==> config.mk <==
export PLATFORM = asap7
export DESIGN_NAME = sqrt_sched_flat
export DESIGN_NICKNAME = d
export VERILOG_FILES = /design/src/rtl/sqrt_sched_if.sv /design/src/rtl/sqrt_sched.sv /design/src/flat_wrapper.sv
export SDC_FILE = /design/constraint.sdc
export NUM_CORES = 1
export LEC_CHECK = 0
export ABC_AREA = 1
export BUFFER_PORTS_ARGS = -buffer_cell BUFx2_ASAP7_75t_R
export CELL_PAD_IN_SITES_DETAIL_PLACEMENT = 1
export CELL_PAD_IN_SITES_GLOBAL_PLACEMENT = 1
export CORE_MARGIN = 1
export CORE_UTILIZATION = 41
export CORNER = TC
export DETAILED_ROUTE_END_ITERATION = 10
export PLACE_DENSITY_LB_ADDON = 0.1
export REMOVE_ABC_BUFFERS = 1
export SYNTH_ARGS = -nofsm -noshare
export SYNTH_HDL_FRONTEND = slang
export SYNTH_SLANG_ARGS = --single-unit
==> constraint.sdc <==
# times in ps, capacitances in fF
create_clock -name clk -period 610 [get_ports clk]
set_input_delay 122 -clock clk [delete_from_list [all_inputs] [get_ports clk]]
set_output_delay 122 -clock clk [all_outputs]
set_load 1 [all_outputs]
==> src/rtl/sqrt_sched_if.sv <==
// Request, core and response signals of the two-requester sqrt scheduler.
// Latency: none, wiring only. Backpressure: rsp_valid/rsp_ready on the response side.
// The slave modport is the scheduler's view; the master modport is the environment's view.
interface sqrt_sched_if #(
    parameter int OPW = 16
);
    logic [1:0]       req;
    logic [OPW-1:0]   op0;
    logic [OPW-1:0]   op1;
    logic             core_start;
    logic [OPW-1:0]   core_op;
    logic             core_done;
    logic [OPW/2-1:0] core_root;
    logic             rsp_valid;
    logic             rsp_ready;
    logic             rsp_id;
    logic [OPW/2-1:0] rsp_root;
    logic             rsp_err;
    logic             busy;

    modport slave (
        input  req, op0, op1, core_done, core_root, rsp_ready,
        output core_start, core_op, rsp_valid, rsp_id, rsp_root, rsp_err, busy
    );

    modport master (
        output req, op0, op1, core_done, core_root, rsp_ready,
        input  core_start, core_op, rsp_valid, rsp_id, rsp_root, rsp_err, busy
    );
endinterface

==> src/rtl/sqrt_sched.sv <==
// Round-robin scheduler sharing one sqrt core between two requesters; SQRT_SCHED_TIMEOUT_EN adds a RUN watchdog.
// Latency: grant -> core_start 1 cycle, core_done -> rsp_valid 1 cycle.
// Backpressure: response held in HOLD until rsp_ready; requests wait while busy.
module sqrt_sched #(
    parameter int OPW = 16,
    parameter int TMO = 63
) (
    input  logic        clk,
    input  logic        reset,
    sqrt_sched_if.slave bus
);
    localparam int RW = OPW / 2;

    typedef enum logic [1:0] {IDLE, LOAD, RUN, HOLD} state_t;

    state_t         state_q, state_d;
    logic           core_start_q, core_start_d;
    logic [OPW-1:0] core_op_q, core_op_d;
    logic           rsp_valid_q, rsp_valid_d;
    logic           rsp_id_q, rsp_id_d;
    logic [RW-1:0]  rsp_root_q, rsp_root_d;
    logic           busy_q, busy_d;
    logic           prio_q, prio_d;
    logic           gnt_id;
    logic           tmo_hit;

`ifdef SQRT_SCHED_TIMEOUT_EN
    logic [5:0] cnt_q, cnt_d;
    logic       rsp_err_q, rsp_err_d;

    always_comb begin
        cnt_d = cnt_q;
        if (state_q == LOAD) begin
            cnt_d = '0;
        end else if (state_q == RUN && !bus.core_done) begin
            cnt_d = cnt_q + 6'd1;
        end
        // Fires on the RUN cycle whose increment reaches the limit.
        tmo_hit   = (state_q == RUN) && !bus.core_done && (cnt_d == 6'(TMO));
        rsp_err_d = rsp_err_q;
        if (state_q == RUN && bus.core_done) begin
            rsp_err_d = 1'b0;
        end else if (tmo_hit) begin
            rsp_err_d = 1'b1;
        end
    end

    always_ff @(posedge clk or negedge reset) begin
        if (!reset) begin
            cnt_q     <= '0;
            rsp_err_q <= 1'b0;
        end else begin
            cnt_q     <= cnt_d;
            rsp_err_q <= rsp_err_d;
        end
    end

    assign bus.rsp_err = rsp_err_q;
`else
    logic unused_tmo;
    assign unused_tmo  = (TMO != 0);
    assign tmo_hit     = 1'b0;
    assign bus.rsp_err = 1'b0;
`endif

    always_comb begin
        state_d      = state_q;
        core_start_d = 1'b0;
        core_op_d    = core_op_q;
        rsp_valid_d  = rsp_valid_q;
        rsp_id_d     = rsp_id_q;
        rsp_root_d   = rsp_root_q;
        prio_d       = prio_q;
        // Single requester wins outright; on a tie the favoured one wins.
        gnt_id       = bus.req[0] ? (bus.req[1] & prio_q) : 1'b1;
        case (state_q)
            IDLE: begin
                if (bus.req != 2'b00) begin
                    state_d      = LOAD;
                    core_start_d = 1'b1;
                    rsp_id_d     = gnt_id;
                    core_op_d    = gnt_id ? bus.op1 : bus.op0;
                end
            end
            LOAD: state_d = RUN;
            RUN: begin
                if (bus.core_done) begin
                    state_d     = HOLD;
                    rsp_valid_d = 1'b1;
                    rsp_root_d  = bus.core_root;
                end else if (tmo_hit) begin
                    state_d     = HOLD;
                    rsp_valid_d = 1'b1;
                    rsp_root_d  = '0;
                end
            end
            HOLD: begin
                if (bus.rsp_ready) begin
                    state_d     = IDLE;
                    rsp_valid_d = 1'b0;
                    prio_d      = ~rsp_id_q;
                end
            end
            default: state_d = IDLE;
        endcase
        busy_d = (state_d != IDLE);
    end

    always_ff @(posedge clk or negedge reset) begin
        if (!reset) begin
            state_q      <= IDLE;
            core_start_q <= 1'b0;
            core_op_q    <= '0;
            rsp_valid_q  <= 1'b0;
            rsp_id_q     <= 1'b0;
            rsp_root_q   <= '0;
            busy_q       <= 1'b0;
            prio_q       <= 1'b0;
        end else begin
            state_q      <= state_d;
            core_start_q <= core_start_d;
            core_op_q    <= core_op_d;
            rsp_valid_q  <= rsp_valid_d;
            rsp_id_q     <= rsp_id_d;
            rsp_root_q   <= rsp_root_d;
            busy_q       <= busy_d;
            prio_q       <= prio_d;
        end
    end

    assign bus.core_start = core_start_q;
    assign bus.core_op    = core_op_q;
    assign bus.rsp_valid  = rsp_valid_q;
    assign bus.rsp_id     = rsp_id_q;
    assign bus.rsp_root   = rsp_root_q;
    assign bus.busy       = busy_q;
endmodule

==> src/flat_wrapper.sv <==
// flat-port wrapper written by rule: the top's interface ports become plain ports
module sqrt_sched_flat 
#(
    parameter int OPW = 16,
    parameter int TMO = 63
)
  (clk, reset, bus_req, bus_op0, bus_op1, bus_core_done, bus_core_root, bus_rsp_ready, bus_core_start, bus_core_op, bus_rsp_valid, bus_rsp_id, bus_rsp_root, bus_rsp_err, bus_busy);
  sqrt_sched_if #(.OPW(OPW)) bus_i ();
  input  logic clk;
  input  logic reset;
  input wire logic [$bits(bus_i.req)-1:0] bus_req;
  input wire logic [$bits(bus_i.op0)-1:0] bus_op0;
  input wire logic [$bits(bus_i.op1)-1:0] bus_op1;
  input wire logic [$bits(bus_i.core_done)-1:0] bus_core_done;
  input wire logic [$bits(bus_i.core_root)-1:0] bus_core_root;
  input wire logic [$bits(bus_i.rsp_ready)-1:0] bus_rsp_ready;
  output wire logic [$bits(bus_i.core_start)-1:0] bus_core_start;
  output wire logic [$bits(bus_i.core_op)-1:0] bus_core_op;
  output wire logic [$bits(bus_i.rsp_valid)-1:0] bus_rsp_valid;
  output wire logic [$bits(bus_i.rsp_id)-1:0] bus_rsp_id;
  output wire logic [$bits(bus_i.rsp_root)-1:0] bus_rsp_root;
  output wire logic [$bits(bus_i.rsp_err)-1:0] bus_rsp_err;
  output wire logic [$bits(bus_i.busy)-1:0] bus_busy;
  assign bus_i.req = bus_req;
  assign bus_i.op0 = bus_op0;
  assign bus_i.op1 = bus_op1;
  assign bus_i.core_done = bus_core_done;
  assign bus_i.core_root = bus_core_root;
  assign bus_i.rsp_ready = bus_rsp_ready;
  assign bus_core_start = bus_i.core_start;
  assign bus_core_op = bus_i.core_op;
  assign bus_rsp_valid = bus_i.rsp_valid;
  assign bus_rsp_id = bus_i.rsp_id;
  assign bus_rsp_root = bus_i.rsp_root;
  assign bus_rsp_err = bus_i.rsp_err;
  assign bus_busy = bus_i.busy;
  sqrt_sched #(.OPW(OPW), .TMO(TMO)) u_core (.clk(clk), .reset(reset), .bus(bus_i));
endmodule
==> metrics.txt, run 1 <==
status=completed; initial DRC count=9; total via count in the routed design=1798; post-route ant nets=0; Slew Limit Fails=0; relative slew slack=0.385; crit start category=input pin; hpwl dp=397 microns; buffers plus inverters on the worst setup path=1; Ys Warns=1; pin count of the biggest net entering global routing=32; area leader, netlist=DFFASRHQNx1; Final Cell Area=33.0 sq um; TritonRoute pass-1 iters=2; slowest CP cell=NOR2x2; cts bufs inserted=5; postcts setup bufs=0; Synth Register Bits=31; worst vdd ir=0.00159 V; overall routing resource usage=0.0665; Synth Cell Area=25.0 sq um; number of diodes=0; Die Height=9.80 microns; Fmax=2.79 GHz; worst skew pair latency=49 ps; vias in the first global route=1773; width of the die=9.80 microns; WL/cell=1.50 microns; placed cell count=324; Layout Skew=4.42 ps; Setup TNS=0 ps; core area=58.8 sq um; reg2reg setup slack=308 ps; number of maximum-capacitance violations=0; IO Pins=75; Max FO, Critical Path=20; crit share post-route=0.587; die area=96.1 sq um; most frequent cells in the layout=BUFx2 (80), OAI21x1 (58), INVx1 (34), DFFASRHQNx1 (31), TIEHIx1 (31); Setup crit start=bus_req[1]; Net count, final=321; Synth area leaders=DFFASRHQNx1 (47%), OAI21x1 (27%), INVx1 (6.0%), NOR2x1 (5.3%), NAND2x1 (4.2%); Leak=0.0198 uW; Crit path max-delay family=simple AND/OR/NAND/NOR gates; crit path cell chain=BUFx2 -> NOR2x1 -> NOR2x2 -> NOR2x1 -> NAND2x1; CTS Hold Bufs=0; root buffer cell=BUFx2; input/output buffers=73; CTS sink count=31; area occupied by multi-input gates=10.6 sq um; utilization after layout=0.561; # fillers=472; Yosys top cell area share=0.471; Fin Hold WS=55.3 ps; drt via density=5.42; share of cells above drive strength 1=0.319; H-tree Lvls=2; Remaining Overflow, GRT=0; Critical Path RT=639 ps; Period minus WS final=358 ps; Clock Tree Buf Depth=2; RSZ-0062 raised after global routing=no; worst-margin pin slew=197 ps; # DRC=0; Setup-failing EPs final=0; CTS tree=built; syn avg cell area=0.144 sq um; FF/Latch Area=11.8 sq um; Hold/Removal Path Class=reg2reg; row cnt=28; WS Path Type=in2reg; synth unique cells=19; final WL=499 microns; Clock transition at path regs=29 ps; non-filler cells in the finished layout=332; crit path capture type=flip-flop; final hold vios=0; Synth-to-Final Area Change=31.9%; crit path DAT=387 ps; initial core utilization=0.425; Final GP Congestion=0.512; commonest non-fill, non-tap cell in the layout=BUFx2; R2R Path Start=u_core.state_q[0]$_DFF_PN0_; hold_sp=u_core.bus.rsp_root[6]$_DFFE_PN0P_; gate count of the mapped netlist=174; post-placement cell area=32.2 sq um; most frequent CP cell=NOR2x1; max incr delay on CP=106 ps; first-pass GRT wire length=819 microns; sequential-to-total area share from yosys stat=0.471; Post-CTS Resized=0; PD cells=9180 mW/mm^2
[path summary, 6_finish.rpt]
path,endpoint,cells past startpoint
max in group asynchronous,u_core.bus.core_op[10]$_DFFE_PN0P_,1
worst min-delay path,u_core.bus.rsp_root[6]$_DFFE_PN0P_,1
worst min register to register,u_core.bus.rsp_root[6]$_DFFE_PN0P_,1
worst max register to register,u_core.bus.busy$_DFF_PN0_,4
worst max-delay path,u_core.bus.busy$_DFF_PN0_,5
min in group asynchronous,u_core.bus.rsp_root[2]$_DFFE_PN0P_,1
[where the power goes]
part           internal, uW  leakage, uW  switching [uW]
Sequential              102      0.00538            15.9
Combinational          59.4       0.0137            87.8
Clock                  18.3     0.000784            19.3
Total                   179       0.0198             123
[routing by layer]
metal | vias up | global-route usage | wire (microns)
M1 | 709 | - | -
M2 | 935 | 0.136 | 180
M3 | 111 | 0.121 | 229
M4 | 43 | 0.0390 | 52
M5 | 0 | 0.0332 | 37
M6 | 0 | 0 | 0
M7 | - | 0 | 0
[worst reg2reg max path, stage delays in order (launching register included)]
cell and delay [ps]:
DFFASRHQNx1 81, NAND2x2 53, NOR2x2 84, NOR2x1 45
NAND2x1 22
[Yosys cell counts]
master	n
OAI21x1	58
INVx1	34
DFFASRHQNx1	31
NOR2x1	15
NAND2x1	12
NOR2x2	4
BUFx2	3
BUFx3	3
AND3x1	2
NAND2x2	2
OR3x1	2
AO21x1	1
AOI21x1	1
BUFx12f	1
BUFx5	1
BUFx6f	1
INVx4	1
TIEHIx1	1
TIELOx1	1
[registers in the layout, summed over array words and instances (netlist names)]
name and count:
u_core.bus.rsp_valid 1, u_core.state_q 2, u_core.bus.busy 1, u_core.bus.core_op 16, u_core.bus.rsp_id 1, u_core.bus.rsp_root 8, u_core.prio_q 1, u_core.bus.core_start 1
[through the flow]
| step | total power, uW | worst slack [ps] |
|---|---|---|
| floorplan | 221 | 247 |
| global placement | 268 | 195 |
| detailed placement | 270 | 196 |
| CTS | 307 | 255 |
| global route | 317 | 245 |
| finish | 302 | 252 |
[kinds of logic (layout without fill, tap and decap cells)]
kind of cell | after synthesis | in the layout | synth area share
AOI/OAI and AO/OA | 60 | 60 | 0.279
other | 2 | 32 | 0.00350
DFF | 31 | 31 | 0.471
buffers and inverters | 44 | 116 | 0.103
and+or+nand+nor | 37 | 37 | 0.144
[layout make-up]
| type | instances | area share |
|---|---|---|
| Clock buffer | 8 | 0.0217 |
| Inverter | 35 | 0.0478 |
| Multi-Input combinational cell | 97 | 0.320 |
| Sequential cell | 31 | 0.357 |
| Tap cell | 56 | 0.0496 |
| Tie cell | 32 | 0.0425 |
| Timing Repair Buffer | 73 | 0.162 |
No activity file was read; power rests on OpenSTA's default activity.
==> run 2: changes to the inputs <==
--- a/config.mk
+++ b/config.mk
@@ -5,12 +5,12 @@
 export SDC_FILE = /design/constraint.sdc
 export NUM_CORES = 1
 export LEC_CHECK = 0
-export ABC_AREA = 1
+export ABC_AREA = 0
 export BUFFER_PORTS_ARGS = -buffer_cell BUFx2_ASAP7_75t_R
 export CELL_PAD_IN_SITES_DETAIL_PLACEMENT = 1
 export CELL_PAD_IN_SITES_GLOBAL_PLACEMENT = 1
 export CORE_MARGIN = 1
-export CORE_UTILIZATION = 41
+export CORE_UTILIZATION = 33
 export CORNER = TC
 export DETAILED_ROUTE_END_ITERATION = 10
 export PLACE_DENSITY_LB_ADDON = 0.1
==> constraint.sdc (replaced) <==
# times in ps, capacitances in fF
create_clock -name clk -period 305 [get_ports clk]
set_input_delay 61 -clock clk [delete_from_list [all_inputs] [get_ports clk]]
set_output_delay 61 -clock clk [all_outputs]
set_load 1 [all_outputs]
==> run 2 against run 1 <==
Net effect: non-clock buffer count increased by 2; first-iteration DRC count increased to 3.0 times the previous value; synthesized cell count down 10%; critical path depth did not move; register-to-register slack got worse by 240 ps; largest cell class unchanged.
==> metrics.txt, run 2 <==
status=completed; Gate power share=0.466; hold path endpoint=u_core.bus.rsp_root[7]$_DFFE_PN0P_; gate count of the mapped netlist=156; vias in the first global route=1742; Internal Power=400 uW; core area=66.0 sq um; worst skew pair latency=50 ps; most frequent cells in the layout=BUFx2 (80), INVx1 (35), DFFASRHQNx1 (31), TIEHIx1 (31), AO21x1 (24); Hold/Removal Path Class=in2reg; RSZ-0062 raised after global routing=no; sequential-to-total area share from yosys stat=0.527; Hold Path Depth=2; crit path capture type=flip-flop; row cnt=30; Fmax=4.23 GHz; slowest CP cell=DFFASRHQNx1; Worst Setup Slack, final=68.4 ps; CTS Hold Bufs=0; syn avg cell area=0.143 sq um; total via count in the routed design=1693; root buffer cell=BUFx2; Remaining Overflow, GRT=0; TritonRoute pass-1 iters=3; first-pass GRT wire length=789 microns; Period minus WS final=237 ps; area share of fa/ha/maj cells after synthesis=0; Ys Warns=1; Synth-to-Final Area Change=38.5%; Max FO, Critical Path=10; number of maximum-capacitance violations=0; dpl ws=72.6 ps; Top FF cell, synth=DFFASRHQNx1; number of diodes=0; M2 WL=191 microns; max incr delay on CP=82 ps; routed wl M3=211 microns; xor/xnor share of the synthesized area=0; pin count of the biggest net entering global routing=32; CTS sink count=31; post-route ant nets=0; initial core utilization=0.338; Synth Register Bits=31; Layout Skew=4.71 ps; post-placement cell area=30.2 sq um; hold_sp=bus_core_root[7]; Clock Tree Buf Depth=2; crit start category=flip-flop; count leader, synth=INVx1; Final Cell Area=30.9 sq um; Sw Pwr=193 uW; worst-margin pin slew=141 ps; R2R depth=5; area fraction in compound gates after synthesis=0.242; Net count, final=307; postcts setup bufs=0; width of the die=10.2 microns; overall routing resource usage=0.0618; crit path cell chain=AND2x4 -> OAI21x1 -> BUFx3 -> AO21x1 -> OA22x2; share of cells above drive strength 1=0.469; max reg flops=16; CTS tree=built; IO Pins=75; capturing point of the worst reg2reg path=u_core.bus.core_op[10]$_DFFE_PN0P_; asr flop ratio synth=1.00; Post-CTS Resized=0; M4 wire len=66 microns; Reg power frac=0.405; relative slew slack=0.559; Yosys top cell area share=0.527; largest family of logic cells by synthesized area=compound AO/OA/AOI/OAI gates; R2R Path Start=u_core.state_q[0]$_DFF_PN0_; die area=104 sq um; synth cell count leaders=INVx1 (35), DFFASRHQNx1 (31), AO21x1 (24); Setup-failing EPs final=0; Power Total=593 uW; reg2reg setup slack=68 ps; crit path DAT=281 ps; hpwl dp=378 microns; H-tree Lvls=2; WL/cell=1.55 microns; Clock transition at path regs=30 ps; Clk pwr share=0.129; switch share=0.325; PD cells=19200 mW/mm^2; final hold vios=0; # DRC=0; input/output buffers=73; Fin Hold WS=26.3 ps; final WL=500 microns; area leader, netlist=DFFASRHQNx1; cts bufs inserted=5; worst vdd ir=0.00271 V; Die Height=10.2 microns; Synth Cell Area=22.3 sq um; drt via density=5.26; Setup TNS=0 ps; Critical Path RT=349 ps; Synth area leaders=DFFASRHQNx1 (53%), OA22x2 (10%), AO21x1 (9.4%), INVx1 (6.9%), AND2x2 (6.3%); commonest non-fill, non-tap cell in the layout=BUFx2; initial DRC count=27; Final GP Congestion=0.523; Slew Limit Fails=0; simple-gate share of the synthesized area=0.124; Leak=0.0196 uW; WS Path Type=reg2reg; synth unique cells=19; crit share post-route=0.776
==> run 2: changes by cell type after synthesis, moves of 2 or more <==
cell	change
NAND2x1	-10
AND2x2	+16
OA22x2	+16
OAI21x1	-56
OR3x1	+2
NAND2x2	-2
NOR2x2	-4
NOR2x1	-8
OA21x2	+6
AO21x1	+23
==> run 2: area by class of cell <==
type,count,area [sq um]
clock buffer,8,0.714
fill,486,35.2
inverter,36,1.60
multi-input combinational,80,8.16
sequential,31,11.8
tap,60,1.75
tie,32,1.40
timing repair buffer,75,5.50
==> run 2: layer usage <==
layer | part of all wire | up-vias | global-route usage
M6 | 0 | 0 | 0
M1 | - | 672 | -
M3 | 0.42 | 104 | 0.113
M4 | 0.13 | 38 | 0.0381
M7 | 0 | - | 0
M2 | 0.38 | 879 | 0.130
M5 | 0.060 | 0 | 0.0250
==> run 2: power groups by stage <==
stage	Combinational, uW	Clock [uW]	Sequential [uW]
floorplan	188	0	241
global placement	278	0	245
detailed placement	280	0	245
CTS	281	78.6	241
global route	293	81.3	244
finish	276	76.4	240
==> run 2: logic make-up after synthesis <==
family                 Yosys count
flip-flops                      31
buffers and inverters           43
AND/OR/NAND/NOR                 31
other                            2
AO/OA/AOI/OAI                   49
==> run 2: worst max path at each step <==
| stage | start | to | slack, ps | cells after the start |
|---|---|---|---|---|
| after floorplan | u_core.state_q[1]$_DFF_PN0_ | u_core.bus.rsp_root[0]$_DFFE_PN0P_ | 69 | 3 |
| after global placement | bus_req[1] | u_core.bus.core_op[12]$_DFFE_PN0P_ | 76 | 5 |
| after detailed placement | u_core.state_q[0]$_DFF_PN0_ | u_core.bus.core_op[13]$_DFFE_PN0P_ | 73 | 5 |
| after CTS | u_core.state_q[0]$_DFF_PN0_ | u_core.bus.core_op[3]$_DFFE_PN0P_ | 67 | 5 |
| after global routing | u_core.state_q[0]$_DFF_PN0_ | u_core.bus.core_op[2]$_DFFE_PN0P_ | 61 | 5 |
| final | u_core.state_q[0]$_DFF_PN0_ | u_core.bus.core_op[10]$_DFFE_PN0P_ | 68 | 5 |
==> run 2: critical path, delay by kind of cell, from the launching register on <==
kind / cells / cell delay, ps
buffers and inverters: 1 / 39
and+or+nand+nor: 1 / 29
AOI/OAI and AO/OA: 3 / 79
DFF: 1 / 82
==> run 2: through the flow <==
step,cells,util
global route,322,0.468
CTS,322,0.468
global placement,314,0.457
floorplan,179,-
detailed placement,314,0.457
finish,322,0.468
==> run 3: changes to the inputs <==
==> constraint.sdc (replaced) <==
# times in ps, capacitances in fF
create_clock -name clk -period 210 [get_ports clk]
set_input_delay 42 -clock clk [delete_from_list [all_inputs] [get_ports clk]]
set_output_delay 42 -clock clk [all_outputs]
set_load 1 [all_outputs]
==> run 3 against run 2 <==
Net effect: worst hold slack worse by 18 ps; first-iteration DRC count shrank 48%; worst setup slack got worse by 64 ps; critical path type unchanged; clock-buffer cell count fell by 2; via count is 4.4% higher; sequential share of layout area fell by 1.0 points; register-to-register slack got worse by 64 ps.
==> metrics.txt, run 3 (synthesis results as in run 2) <==
Hold/Removal Path Class=in2reg; cts bufs inserted=5; Net count, final=317; Period minus WS final=206 ps; pin count of the biggest net entering global routing=32; reg2reg setup slack=4 ps; status=completed; drt via density=5.36; worst vdd ir=0.00514 V; CTS tree=built; vias in the first global route=1815; die area=104 sq um; Critical Path RT=243 ps; Setup-failing EPs final=0; Fin Hold WS=8.22 ps; PD cells=27500 mW/mm^2; H-tree Lvls=2; area occupied by multi-input gates=8.28 sq um; overall routing resource usage=0.0627; post-placement cell area=30.6 sq um; Final GP Congestion=0.517; Hold Path Depth=2; hpwl dp=392 microns; Slew Limit Fails=0; Layout Skew=4.14 ps; Remaining Overflow, GRT=0; crit path cell chain=AND2x4 -> OAI21x1 -> BUFx3 -> AO21x1 -> OA22x2; core area=66.0 sq um; Crit path max-delay family=flip-flops; max incr delay on CP=68 ps; Fmax=4.86 GHz; # fillers=503; FF/Latch Area=11.8 sq um; CTS sink count=31; crit path DAT=238 ps; R2R Path Start=u_core.state_q[0]$_DFF_PN0_; most frequent cells in the layout=BUFx2 (79), INVx1 (35), DFFASRHQNx1 (31), TIEHIx1 (31), AO21x1 (24); RSZ-0062 raised after global routing=yes; Final Cell Area=31.8 sq um; post-route ant nets=0; row cnt=30; placed cell count=318; capturing point of the worst reg2reg path=u_core.bus.core_op[12]$_DFFE_PN0P_; crit path capture type=flip-flop; non-filler cells in the finished layout=330; root buffer cell=BUFx2; CTS Hold Bufs=0; final WL=524 microns; Clock transition at path regs=28 ps; initial DRC count=14; number of maximum-capacitance violations=0; Max FO, Critical Path=6; buffers plus inverters on the worst setup path=1; first-pass GRT wire length=805 microns; WS Path Type=reg2reg; input/output buffers=73; hold path endpoint=u_core.bus.rsp_root[6]$_DFFE_PN0P_; hold_sp=bus_core_root[6]; relative slew slack=0.563; WL/cell=1.59 microns; # DRC=0; initial core utilization=0.338; IO Pins=75; final hold vios=0; R2R depth=5; commonest non-fill, non-tap cell in the layout=BUFx2; Synth-to-Final Area Change=42.4%; crit share post-route=0.980; total via count in the routed design=1768; number of diodes=0; Leak=0.0211 uW; Clock Tree Buf Depth=2; crit start category=flip-flop; max reg flops=16; slowest CP cell=DFFASRHQNx1; share of cells above drive strength 1=0.489; TritonRoute pass-1 iters=2; worst-margin pin slew=140 ps; worst skew pair latency=49 ps; width of the die=10.2 microns; Die Height=10.2 microns
==> run 3: cell count changes in the layout (fill, tap and decap cells not counted), sizes merged <==
cell / before / now
BUF: 83 / 90
INV: 36 / 37
==> run 3: power breakdown <==
| group | total (uW) | internal (uW) | switching, uW |
|---|---|---|---|
| registers | 343 | 304 | 38.6 |
| logic | 447 | 252 | 195 |
| clock network | 83.8 | 29.1 | 54.8 |
==> run 3: worst max path at each step <==
stage	start	endpoint	slack, ps	depth (start not counted)
global placement	u_core.state_q[1]$_DFF_PN0_	u_core.bus.core_op[8]$_DFFE_PN0P_	4	5
finish	u_core.state_q[0]$_DFF_PN0_	u_core.bus.core_op[12]$_DFFE_PN0P_	4	5
detailed placement	u_core.state_q[1]$_DFF_PN0_	u_core.bus.core_op[12]$_DFFE_PN0P_	0.8	5
floorplan	u_core.state_q[1]$_DFF_PN0_	u_core.bus.rsp_root[0]$_DFFE_PN0P_	-26	3
CTS	u_core.state_q[1]$_DFF_PN0_	u_core.bus.core_op[11]$_DFFE_PN0P_	-3	5
global route	u_core.state_q[0]$_DFF_PN0_	u_core.bus.core_op[6]$_DFFE_PN0P_	-0.9	5
==> run 3: layout make-up <==
type,count,area share
multi-input cells,80,0.261
flip-flops and latches,31,0.370
repair buffers,84,0.203
tie cells,32,0.0441
well taps,60,0.0551
clock buffers,6,0.0138
inverters,36,0.0510
repair inverters,1,0.00184
==> run 3: repair_timing <==
action,4_1_cts,5_1_grt
resized for setup,0,6
setup buffers,1,2
endpoints found under the setup margin,18,22
cloned,0,3
pin swaps,1,2
==> run 3: per-stage QoR <==
stage,setup slack [ps],util,TNS (ps),power [uW]
floorplan,-25.7,-,-514,623
global placement,3.71,0.464,0,774
detailed placement,0.805,0.464,0,779
CTS,-3.14,0.472,-31.6,863
global route,-0.905,0.481,-2.52,915
finish,4.30,0.481,0,874
==> run 3: metal layers <==
metal	GRT usage	share of wire	wire length, microns	up-vias
M7	0	0	0	-
M6	0	0	0	0
M5	0.0267	0.057	30	0
M4	0.0317	0.12	64	40
M3	0.119	0.44	232	104
M2	0.132	0.38	197	934
M1	-	-	-	690
